File: config.mk
export PLATFORM = asap7
export DESIGN_NAME = trap_event_gen
export DESIGN_NICKNAME = d
export VERILOG_FILES = /design/src/rtl/trap_event_pkg.sv /design/src/rtl/trap_watchdog.sv /design/src/rtl/trap_event_gen.sv
export SDC_FILE = /design/constraint.sdc
export NUM_CORES = 1
export LEC_CHECK = 0
export ABC_AREA = 0
export BUFFER_PORTS_ARGS = -buffer_cell BUFx3_ASAP7_75t_R
export CELL_PAD_IN_SITES_DETAIL_PLACEMENT = 1
export CELL_PAD_IN_SITES_GLOBAL_PLACEMENT = 1
export CORE_MARGIN = 1.5
export CORE_UTILIZATION = 44
export CORNER = WC
export DETAILED_ROUTE_END_ITERATION = 16
export PLACE_DENSITY = 0.91
export SYNTH_ARGS = -nofsm -noshare
export SYNTH_HDL_FRONTEND = slang
export SYNTH_HIERARCHICAL = 1
export SYNTH_MINIMUM_KEEP_SIZE = 0
export SYNTH_SLANG_ARGS = --single-unit
File: constraint.sdc
# times in ps, capacitances in fF
create_clock -name io_clock -period 820 [get_ports io_clock]
set_input_delay 82 -clock io_clock [delete_from_list [all_inputs] [get_ports io_clock]]
set_output_delay 82 -clock io_clock [all_outputs]
set_load 1 [all_outputs]
File: src/rtl/trap_event_pkg.sv
// Shared definitions for the trap-event producer: termination codes, FSM
// states and helpers that pick the trap lane and count the lanes retired with it.
package trap_event_pkg;

  localparam logic [2:0] TRAP_GOOD  = 3'd0;
  localparam logic [2:0] TRAP_BAD   = 3'd1;
  localparam logic [2:0] TRAP_ABORT = 3'd2;
  localparam logic [2:0] TRAP_LIMIT = 3'd3;

  typedef enum logic [1:0] {
    RUN    = 2'd0,
    REPORT = 2'd1,
    HALTED = 2'd2
  } state_t;

  // Lanes are held in a 4-bit vector because commit width never exceeds four.
  function automatic logic [1:0] lowest_set_idx(input logic [3:0] v);
    lowest_set_idx = 2'd0;
    for (int i = 3; i >= 0; i--) begin
      if (v[i]) lowest_set_idx = 2'(i);
    end
  endfunction

  function automatic logic [2:0] count_upto(input logic [3:0] v, input logic [1:0] idx);
    count_upto = 3'd0;
    for (int i = 0; i < 4; i++) begin
      if (i <= int'(idx)) count_upto = count_upto + {2'b00, v[i]};
    end
  endfunction

endpackage

File: src/rtl/trap_watchdog.sv
// Saturating no-commit counter; timeout fires on the cycle the count reaches WDOG_CYCLES.
module trap_watchdog #(
  parameter int WDOG_CYCLES = 5000
) (
  input  logic io_clock,
  input  logic io_rst_n,
  input  logic en,
  input  logic clr,
  output logic timeout
);

  localparam int CW = $clog2(WDOG_CYCLES + 1);
  localparam logic [CW-1:0] LIMIT = CW'(WDOG_CYCLES);

  logic [CW-1:0] cnt;

  // NOTE: sequential state uses non-blocking assignments so every flop samples pre-edge values.
  always_ff @(posedge io_clock or negedge io_rst_n) begin
    if (!io_rst_n) begin
      cnt <= '0;
    end else if (en) begin
      if (clr)               cnt <= '0;
      else if (cnt != LIMIT) cnt <= cnt + 1'b1;
    end
  end

  // Look one count ahead so the abort is detected in the cycle that completes the run.
  assign timeout = en && !clr && (cnt >= LIMIT - 1'b1);

endmodule

File: src/rtl/trap_event_gen.sv
// Difftest trap-event producer: counts cycles/commits, detects trap, limit and
// watchdog termination, and emits a one-cycle registered trap record.
module trap_event_gen
  import trap_event_pkg::*;
#(
  parameter logic [7:0]  COREID      = 8'd0,
  parameter int          COMMIT_W    = 2,
  parameter logic [63:0] INSTR_LIMIT = 64'd0,
  parameter int          WDOG_CYCLES = 5000
) (
  input  logic                  io_clock,
  input  logic                  io_rst_n,
  input  logic [COMMIT_W-1:0]   io_commit_valid,
  input  logic [COMMIT_W-1:0]   io_commit_trap,
  input  logic [64*COMMIT_W-1:0] io_commit_pc,
  input  logic [63:0]           io_trap_a0,
  output logic [7:0]            io_coreid,
  output logic                  io_valid,
  output logic [63:0]           io_cycleCnt,
  output logic [63:0]           io_instrCnt,
  output logic [2:0]            io_code,
  output logic [63:0]           io_pc,
  output logic                  io_halt
);

  state_t      state;
  logic [63:0] cyc, instr, last_pc;
  logic [3:0]  valid4, trap_hit, cnt_mask;
  logic [1:0]  trap_idx;
  logic [2:0]  n_cnt, det_code;
  logic [63:0] instr_next, trap_pc, hi_pc, det_pc;
  logic        any_trap, limit_hit, wdog_to, detect;

  // NOTE: every combinational output gets a default first so no latch is inferred.
  always_comb begin
    valid4   = '0;
    trap_hit = '0;
    valid4[COMMIT_W-1:0]   = io_commit_valid;
    trap_hit[COMMIT_W-1:0] = io_commit_valid & io_commit_trap;
    any_trap = |trap_hit;
    trap_idx = lowest_set_idx(trap_hit);
    n_cnt    = count_upto(valid4, any_trap ? trap_idx : 2'd3);
    cnt_mask = '0;
    trap_pc  = '0;
    hi_pc    = '0;
    for (int i = 0; i < COMMIT_W; i++) begin
      cnt_mask[i] = valid4[i] && (!any_trap || i <= int'(trap_idx));
      if (cnt_mask[i])                  hi_pc   = io_commit_pc[64*i +: 64];
      if (any_trap && i == int'(trap_idx)) trap_pc = io_commit_pc[64*i +: 64];
    end
    instr_next = instr + 64'(n_cnt);
    limit_hit  = (INSTR_LIMIT != 64'd0) && (instr_next >= INSTR_LIMIT);
    detect     = (state == RUN) && (any_trap || limit_hit || wdog_to);
    if (any_trap) begin
      det_code = (io_trap_a0 == 64'd0) ? TRAP_GOOD : TRAP_BAD;
      det_pc   = trap_pc;
    end else if (limit_hit) begin
      det_code = TRAP_LIMIT;
      det_pc   = hi_pc;
    end else begin
      det_code = TRAP_ABORT;
      det_pc   = last_pc;
    end
  end

  trap_watchdog #(.WDOG_CYCLES(WDOG_CYCLES)) u_wdog (
    .io_clock (io_clock),
    .io_rst_n (io_rst_n),
    .en       (state == RUN),
    .clr      (|io_commit_valid),
    .timeout  (wdog_to)
  );

  always_ff @(posedge io_clock or negedge io_rst_n) begin
    if (!io_rst_n) begin
      state    <= RUN;
      cyc      <= '0;
      instr    <= '0;
      last_pc  <= '0;
      io_valid <= 1'b0;
      io_code  <= TRAP_GOOD;
      io_pc    <= '0;
      io_halt  <= 1'b0;
    end else begin
      case (state)
        RUN: begin
          cyc   <= cyc + 64'd1;
          instr <= instr_next;
          if (|cnt_mask) last_pc <= hi_pc;
          if (detect) begin
            state    <= REPORT;
            io_valid <= 1'b1;
            io_code  <= det_code;
            io_pc    <= det_pc;
            io_halt  <= 1'b1;
          end
        end
        REPORT: begin
          state    <= HALTED;
          io_valid <= 1'b0;
        end
        default: io_valid <= 1'b0;
      endcase
    end
  end

  assign io_coreid   = COREID;
  assign io_cycleCnt = cyc;
  assign io_instrCnt = instr;

endmodule

==> impl_metrics.env, run 1 <==
export IMPL_outcome="finished, final reports clean"
export IMPL_place_congestion=0.585
export IMPL_dpl_cell_count=2255
export IMPL_ys_top_cells_by_count="INVx1 (276), DFFASRHQNx1 (275), XNOR2x2 (104)"
export IMPL_worst_clock_skew_ps=11.5
export IMPL_period_share_pct=80.1
export IMPL_setup_tns_ps=0
export IMPL_start_util_pct=44.5
export IMPL_maxSlewViolCount=0
export IMPL_setup_slack_ps=163
export IMPL_core_area_um2=495
export IMPL_fillers=3415
export IMPL_grt_pass1_wl_um=9620
export IMPL_cts_setup_buffers=0
export IMPL_io_pins=403
export IMPL_ant_nets=0
export IMPL_drtIter0Drc=493
export IMPL_hpwl_um=4860
export IMPL_yosysTopAreaCell="DFFASRHQNx1"
export IMPL_hold_violations=0
export IMPL_cp_max_fo=10
export IMPL_htree_levels=1
export IMPL_design_die_area_um2=644
export IMPL_power_density_nw_per_um2=1680
export IMPL_portBuffers=393
export IMPL_clk_path_buf_depth=3
export IMPL_synthCells=1484
export IMPL_syn2layout_area_growth_pct=24.3
export IMPL_ir_drop_uv=1250
export IMPL_worstSkewPairLatency_ps=123
export IMPL_tightest_slew_ps=260
export IMPL_antenna_cells=0
export IMPL_tritoncts="done"
export IMPL_m3_length_um=3250
export IMPL_finalNetCount=2312
export IMPL_dpl_worst_slack_ps=116
export IMPL_die_h_um=25.4
export IMPL_yosysMostFrequentCell="INVx1"
export IMPL_dr_pass1_iters=5
export IMPL_yosys_top_cells_area="DFFASRHQNx1 (47%), XNOR2x2 (7.6%), INVx1 (5.5%)"
export IMPL_synthArstFlopShare_pct=100
export IMPL_fmax_mhz=1520
export IMPL_slew_headroom_pct=18.6
export IMPL_start_kind="register"
export IMPL_routed_wirelength_um=6450
export IMPL_row_count=82
export IMPL_wire_per_inst_um=2.82
export IMPL_p_total_uw=461
export IMPL_cp_data_arrival_time_ps=741
export IMPL_multi_input_area_um2=97.0
export IMPL_worstPathRequired_ps=904
export IMPL_vias_per_cell=7.80
export IMPL_ys_warn_count=33
export IMPL_final_setup_viol_count=0
export IMPL_whs_ps=13.2
export IMPL_synth_area_um2=220
export IMPL_cts_sinks=275
export IMPL_hold_buffers=3
export IMPL_cts_resized_gates=0
export IMPL_cts_made_buffers=17
export IMPL_overflow=0
export IMPL_synth_flop_cell="DFFASRHQNx1"
export IMPL_synth_distinct_cells=38
export IMPL_power_leakage_uw=3.39
export IMPL_via_count=17850
export IMPL_period_needed_ps=657
export IMPL_grt_total_usage_pct=11.6
export IMPL_synth_top_cell_area_share_pct=47.3
export IMPL_final_cells=2287
export IMPL_yosysSeqAreaShare_pct=47.3
export IMPL_rsz0062_at_grt="no"
export IMPL_ys_seq_elements=275
export IMPL_die_w_um=25.4
export IMPL_grt_pass1_vias=16711
export IMPL_wl_m2_um=1960
export IMPL_endpoint_kind="register"
export IMPL_path_clk_slew_ps=26
export IMPL_dr_wl_m4_um=874
export IMPL_layout_area_seq_um2=104
export IMPL_hold_path_class="primary input to async pin"
export IMPL_drive_gt1_share_pct=39.3
export IMPL_grt_max_degree=76
export IMPL_drc=0
export IMPL_drv_cap=0
export IMPL_root_buffer="BUFx8"
export IMPL_reg2reg_setup_slack_ps=163
export IMPL_synth_avg_cell_area_um2=0.149
export IMPL_crit_type="register to register"
flip-flops by register name, summed over array words and instances (netlist names):
register	cells
io_code	2
io_cycleCnt	64
last_pc	64
u_wdog/cnt	13
io_valid	1
io_pc	64
state	2
io_instrCnt	64
io_halt	1
worst max-delay path, cell delays in order, from the launching register on:
cell and delay (ps):
DFFASRHQNx1 99, INVx1 27, AND2x2 36, AND2x2 33, FAx1 37, OR2x2 55, OR4x2 97, OR5x1 119
OR5x1 92, XNOR2x1 21
kinds of logic after synthesis:
kind of cell / count (synthesis) / share of synthesized area (%)
other: 3 / 0.0595
AND/OR/NAND/NOR: 392 / 17.0
flip-flops: 275 / 47.3
buffers and inverters: 367 / 8.63
AO/OA/AOI/OAI: 328 / 18.2
XOR/XNOR: 118 / 8.68
adder cells (fa/ha/maj): 1 / 0.0926
layout make-up:
type,count,area share [%]
clock buffer,25,2.20
clock inverter,4,0.128
inverter,277,4.43
multi-input combinational,839,35.4
sequential,275,38.1
tap,164,1.75
tie,284,4.53
timing repair buffer,419,13.5
cells in the final DEF (no fill, tap or decap), types with 49 or more instances in the layout:
| cell type | instances |
|---|---|
| DFFASRHQNx1 | 275 |
| AND2x2 | 65 |
| INVx1 | 275 |
| AO21x1 | 95 |
| OA21x2 | 85 |
| TIEHIx1 | 275 |
| OR4x1 | 96 |
| OR3x1 | 66 |
| BUFx3 | 395 |
| XNOR2x2 | 104 |
| OR2x2 | 49 |
| AO222x2 | 64 |
power by group:
group | internal, uW | switching (uW)
logic | 24.4 | 30.8
clock network | 120 | 109
registers | 174 | 0
total | 318 | 140
stage by stage:
| step | utilization [%] | cell area (um^2) |
|---|---|---|
| after floorplan | - | 233 |
| after global placement | 54.0 | 267 |
| after detailed placement | 54.0 | 267 |
| after CTS | 55.3 | 274 |
| after global routing | 55.3 | 274 |
| final | 55.3 | 274 |
layer usage:
metal  track usage [%]  share of wire (%)  up-vias
M7                   0                  0        -
M6                   0                  0        0
M5                3.57                5.5        0
M4                4.27                 14      295
M3                24.9                 50     1579
M2                23.8                 30     9844
M1                   -                  -     6132
path summary, 6_finish.rpt:
| path | start | to | depth (start not counted) |
|---|---|---|---|
| worst max-delay path | io_instrCnt[0] | io_instrCnt[51] | 9 |
| worst min-delay path | io_rst_n | last_pc[23] | 3 |
| worst max register to register | io_instrCnt[0] | io_instrCnt[51] | 9 |
| worst min register to register | io_halt | io_halt | 1 |
| max in group asynchronous | io_rst_n | last_pc[58] | 4 |
| min in group io_clock | io_commit_pc[3] | last_pc[3] | 3 |
Power figures use the tool's default switching activity.
==> run 2, diff against run 1 <==
- CORE_UTILIZATION: 44 -> 40
- PLACE_DENSITY: 0.91 -> 0.88
- clock period: 820 -> 570 ps (I/O delays scaled with it)
==> run 2 against run 1 <==
Effect of this change: the run now ends with negative setup slack unresolved; sequential share of layout area shrank 1.9 points; critical path type unchanged; clock power grew 55%; via count grew 4.8%; hold slack lost 6.7 ps; non-clock buffer count grew 174; final area grew 5.4%; clock-buffer cell count grew 4; flip-flop and latch count is the same; combinational power grew 58%; critical endpoint is now io_instrCnt[63]; clock skew grew 0.20 ps; die area grew 8.8%.
==> impl_metrics.env, run 2 (same netlist as run 1, synthesis figures left out) <==
export IMPL_period_share_pct=104
export IMPL_grt_total_usage_pct=11.3
export IMPL_drc=0
export IMPL_dpl_cell_count=2324
export IMPL_place_congestion=0.591
export IMPL_crit_type="register to register"
export IMPL_cp_endpoint="io_instrCnt[63]"
export IMPL_crit_path_start="io_instrCnt[0]"
export IMPL_die_h_um=26.5
export IMPL_reg2reg_from="io_instrCnt[0]"
export IMPL_cpLargestDelayFamily="simple AND/OR/NAND/NOR gates"
export IMPL_slew_headroom_pct=29.2
export IMPL_multi_input_area_um2=97.3
export IMPL_finalNetCount=2488
export IMPL_violations="negative setup slack"
export IMPL_grt_max_degree=72
export IMPL_fmax_mhz=1690
export IMPL_portBuffers=393
export IMPL_reg2reg_setup_slack_ps=-21
export IMPL_r2r_worst_path_cells=10
export IMPL_worstSkewPairLatency_ps=125
export IMPL_endpoint_kind="register"
export IMPL_switching_share_pct=29.7
export IMPL_slowest_stage="DFFASRHQNx1"
export IMPL_p_switching_uw=208
export IMPL_layout_area_seq_um2=104
export IMPL_drive_gt1_share_pct=44.0
export IMPL_rr_endpoint="io_instrCnt[63]"
export IMPL_worstPathRequired_ps=657
export IMPL_p_int_uw=487
export IMPL_crit_chain="INVx1 -> AND2x4 -> AND2x4 -> FAx1 -> OR2x2 -> OR4x2 -> OR5x1 -> BUFx6f -> OR5x1 -> XNOR2x1"
export IMPL_fillers=3722
export IMPL_setup_slack_ps=-20.9
export IMPL_hpwl_um=4980
export IMPL_tritoncts="done"
export IMPL_layout_common_cells="BUFx3 (404), INVx1 (275), DFFASRHQNx1 (275), TIEHIx1 (275), BUFx2 (176)"
export IMPL_final_cells=2471
export IMPL_design_die_area_um2=701
export IMPL_drtIter0Drc=508
export IMPL_cp_num_cells=10
export IMPL_tightest_slew_ps=226
export IMPL_dr_pass1_iters=5
export IMPL_final_setup_viol_count=20
export IMPL_rsz0062_at_grt="yes"
export IMPL_htree_levels=1
export IMPL_slowest_delay_ps=94
export IMPL_cts_sinks=275
export IMPL_vias_per_cell=7.57
export IMPL_wire_per_inst_um=2.75
export IMPL_cp_data_arrival_time_ps=678
export IMPL_outcome="complete, but fails checks"
export IMPL_syn2layout_area_growth_pct=31.0
export IMPL_overflow=0
export IMPL_start_kind="register"
export IMPL_power_leakage_uw=3.68
export IMPL_power_share_sequential_pct=35.9
export IMPL_root_buffer="BUFx8"
export IMPL_routed_wirelength_um=6790
export IMPL_core_area_um2=544
export IMPL_final_common_cell="BUFx3"
export IMPL_setup_tns_ps=-244
export IMPL_io_pins=403
export IMPL_hold_violations=0
export IMPL_start_util_pct=40.5
export IMPL_clk_path_buf_depth=3
export IMPL_pwr_share_clk_pct=51.0
export IMPL_die_w_um=26.5
export IMPL_ir_drop_uv=1570
export IMPL_via_count=18705
export IMPL_cp_num_buf_inv=2
export IMPL_row_count=86
export IMPL_drv_cap=0
export IMPL_worst_clock_skew_ps=11.7
export IMPL_grt_pass1_wl_um=10300
export IMPL_combPwrFrac_pct=13.2
export IMPL_hold_path_class="primary input to async pin"
export IMPL_cts_made_buffers=18
export IMPL_antenna_cells=0
export IMPL_maxSlewViolCount=0
export IMPL_final_util_pct=53.0
export IMPL_period_needed_ps=591
export IMPL_grt_pass1_vias=17948
export IMPL_ant_nets=0
export IMPL_cp_max_fo=9
export IMPL_path_clk_slew_ps=23
export IMPL_power_density_nw_per_um2=2420
[run 2: cell types whose count changed in the layout (fill, tap and decap cells not counted), moves of 3 or more]
cell / before / now
BUFx6f: 6 / 14
BUFx2: 19 / 176
BUFx3: 395 / 404
BUFx10: 1 / 4
[run 2: worst min-delay path by stage]
stage / end / from / cells past startpoint
finish: last_pc[46] / io_rst_n / 3
global route: last_pc[46] / io_rst_n / 3
CTS: last_pc[46] / io_rst_n / 3
detailed placement: io_pc[26] / io_rst_n / 1
global placement: io_pc[28] / io_rst_n / 1
floorplan: io_code[0] / io_rst_n / 0
[run 2: timing repair]
action | 4_1_cts | 5_1_grt
pin swaps | 9 | 5
hold endpoints to repair | 135 | 0
setup buffers | 4 | 3
gates cloned | 1 | 0
endpoints found under the setup margin | 30 | 74
hold buffers | 110 | 0
[run 2: worst min-delay path: stages]
cell and delay, ps:
BUFx2 21, BUFx12 35, BUFx2 61
[run 2: metal layers]
| metal | track usage [%] | wire (um) |
|---|---|---|
| M2 | 23.4 | 2150 |
| M3 | 24.4 | 3430 |
| M4 | 3.76 | 821 |
| M5 | 3.32 | 377 |
| M6 | 0 | 0 |
| M7 | 0 | 0 |
[run 2: area by class of cell]
cell class              count  area share [%]
repair buffers            593            17.5
clock inverters             1          0.0404
flip-flops and latches    275            36.1
clock buffers              29            2.39
well taps                 172            1.74
tie cells                 284            4.30
multi-input cells         840            33.7
inverters                 277            4.21
[run 2: per-stage QoR]
stage                     cell area, um^2  total power, uW  hold slack, ps  worst slack [ps]
after CTS                             288              700            1.28             -27.7
after global routing                  289              719            6.01             -39.3
final                                 289              698            6.53             -20.9
after floorplan                       233              298            28.8             -58.7
after detailed placement              273              339            77.8             -40.0
after global placement                273              339            79.2             -23.7
[run 2: power groups by stage]
| stage | logic, uW | clock network, uW | registers (uW) |
|---|---|---|---|
| after floorplan | 41.2 | 0 | 256 |
| after global placement | 82.2 | 0 | 256 |
| after detailed placement | 83.0 | 0 | 256 |
| after CTS | 90.3 | 360 | 251 |
| after global routing | 96.0 | 373 | 250 |
| final | 91.9 | 356 | 250 |
==> run 3, diff against run 2 <==
- ABC_CLOCK_PERIOD_IN_PS: unset -> 550
- CORE_UTILIZATION: 40 -> 44
- PLACE_DENSITY: 0.88 -> 0.91
- clock period: 570 -> 550 ps (I/O delays scaled with it)
==> run 3 against run 2 <==
Effect of this change: the flow still finishes with violations (negative setup slack); register-to-register slack lost 26 ps; die area shrank 8.1%; via count grew 2.4%; clock power is essentially flat; setup slack lost 26 ps; flip-flop and latch count is the same; global-route usage grew 1.6 points; hold slack gained 4.0 ps; first-iteration DRC count shrank 15%; combinational power grew 7.9%; clock skew shrank 0.45 ps; sequential power grew 4%; largest cell class unchanged.
==> impl_metrics.env, run 3 (same netlist as run 1, synthesis figures left out) <==
export IMPL_cp_num_buf_inv=2
export IMPL_clk_path_buf_depth=3
export IMPL_final_setup_viol_count=40
export IMPL_drive_gt1_share_pct=44.1
export IMPL_slew_headroom_pct=18.3
export IMPL_io_pins=403
export IMPL_setup_slack_ps=-47.2
export IMPL_tritoncts="done"
export IMPL_outcome="complete, but fails checks"
export IMPL_dr_wl_m4_um=918
export IMPL_setup_tns_ps=-960
export IMPL_min_to="last_pc[9]"
export IMPL_grt_total_usage_pct=12.9
export IMPL_period_share_pct=109
export IMPL_vias_per_cell=7.75
export IMPL_final_common_cell="BUFx3"
export IMPL_cpLargestDelayFamily="simple AND/OR/NAND/NOR gates"
export IMPL_worstPathRequired_ps=635
export IMPL_reg2reg_setup_slack_ps=-47
export IMPL_power_density_nw_per_um2=2470
export IMPL_m3_length_um=3720
export IMPL_design_die_area_um2=644
export IMPL_die_h_um=25.4
export IMPL_grt_pass1_wl_um=10600
export IMPL_wl_m2_um=2110
export IMPL_syn2layout_area_growth_pct=30.9
export IMPL_crit_type="register to register"
export IMPL_core_area_um2=495
export IMPL_tightest_slew_ps=261
export IMPL_hpwl_um=4950
export IMPL_cp_data_arrival_time_ps=683
export IMPL_path_clk_slew_ps=29
export IMPL_finalNetCount=2495
export IMPL_cts_made_buffers=17
export IMPL_wire_per_inst_um=2.90
export IMPL_die_w_um=25.4
export IMPL_htree_levels=1
export IMPL_cp_max_fo=9
export IMPL_fmax_mhz=1670
export IMPL_ant_nets=0
export IMPL_rr_endpoint="io_instrCnt[43]"
export IMPL_root_buffer="BUFx8"
export IMPL_min_from="io_commit_pc[9]"
export IMPL_start_kind="register"
export IMPL_routed_wirelength_um=7160
export IMPL_portBuffers=393
export IMPL_crit_chain="INVx1 -> AND2x4 -> AND2x4 -> FAx1 -> OR2x2 -> OR4x2 -> OR5x1 -> BUFx6f -> OR5x1 -> XNOR2x1"
export IMPL_overflow=0
export IMPL_dr_pass1_iters=4
export IMPL_period_needed_ps=597
export IMPL_endpoint_kind="register"
export IMPL_r2r_worst_path_cells=10
export IMPL_cts_sinks=275
export IMPL_slowest_delay_ps=96
export IMPL_hold_path_class="primary input to register"
export IMPL_violations="negative setup slack"
export IMPL_worstSkewPairLatency_ps=123
export IMPL_slowest_stage="DFFASRHQNx1"
export IMPL_via_count=19152
export IMPL_antenna_cells=0
export IMPL_final_util_pct=58.3
export IMPL_worst_clock_skew_ps=11.3
export IMPL_grt_pass1_vias=18151
export IMPL_grt_max_degree=78
export IMPL_reg2reg_from="io_instrCnt[0]"
export IMPL_layout_common_cells="BUFx3 (399), INVx1 (275), DFFASRHQNx1 (275), TIEHIx1 (275), BUFx2 (186)"
export IMPL_power_leakage_uw=3.65
export IMPL_drv_cap=0
export IMPL_hold_violations=0
export IMPL_rsz0062_at_grt="yes"
export IMPL_maxSlewViolCount=0
export IMPL_drc=0
export IMPL_min_path_cells=4
export IMPL_drtIter0Drc=434
export IMPL_start_util_pct=44.5
export IMPL_row_count=82
export IMPL_place_congestion=0.593
export IMPL_ir_drop_uv=1870
export IMPL_dpl_worst_slack_ps=-40.9
==> run 3: how the worst max path moves through the flow <==
| stage | start | endpoint | slack (ps) | cells after the start |
|---|---|---|---|---|
| after floorplan | io_commit_valid[1] | io_instrCnt[39] | -77 | 13 |
| after global placement | io_instrCnt[0] | io_instrCnt[63] | -36 | 10 |
| after detailed placement | io_instrCnt[0] | io_instrCnt[63] | -41 | 10 |
| after CTS | io_instrCnt[0] | io_instrCnt[43] | -36 | 10 |
| after global routing | io_instrCnt[0] | io_instrCnt[43] | -62 | 10 |
| final | io_instrCnt[0] | io_instrCnt[43] | -47 | 10 |
==> run 3: metal layers <==
| layer | share of wire, % | up-vias | global-route usage (%) |
|---|---|---|---|
| M1 | - | 6495 | - |
| M2 | 29 | 10532 | 25.5 |
| M4 | 13 | 339 | 4.44 |
| M7 | 0 | - | 0 |
| M5 | 5.7 | 2 | 4.05 |
| M6 | 0 | 0 | 0 |
| M3 | 52 | 1784 | 28.6 |
==> run 3: final cells by class <==
class                   instances  area (um^2)
inverters                     277         12.1
multi-input cells             839         97.2
repair buffers                602         51.1
flip-flops and latches        275          104
fillers                      3518          206
clock buffers                  24         6.12
clock inverters                 5        0.642
tie cells                     284         12.4
well taps                     164         4.78
==> run 3: through the flow <==
stage | instance area [um^2] | cells | hold slack [ps] | total power (uW)
floorplan | 233 | 1765 | 26.8 | 308
global placement | 273 | 2318 | 77.2 | 349
detailed placement | 273 | 2318 | 77.2 | 350
CTS | 288 | 2462 | 0.140 | 710
global route | 289 | 2470 | 7.03 | 731
finish | 289 | 2470 | 10.6 | 712
==> run 3: repair_timing <==
item                                   CTS  global route
pin swaps                                9             9
setup buffers                            5            10
cloned                                   0             0
endpoints found under the hold margin  141             4
hold buffers                           110             1
setup endpoints to repair               39            78
==> run 3: tightest hold or removal path, cell delays in order <==
cell and delay (ps):
BUFx3 22, AND3x1 22, AO21x1 26, OA21x2 35
==> run 3: where the power goes <==
part           switching (uW)  internal (uW)
clock                     169            185
combinational            51.3           45.0
sequential                  0            259
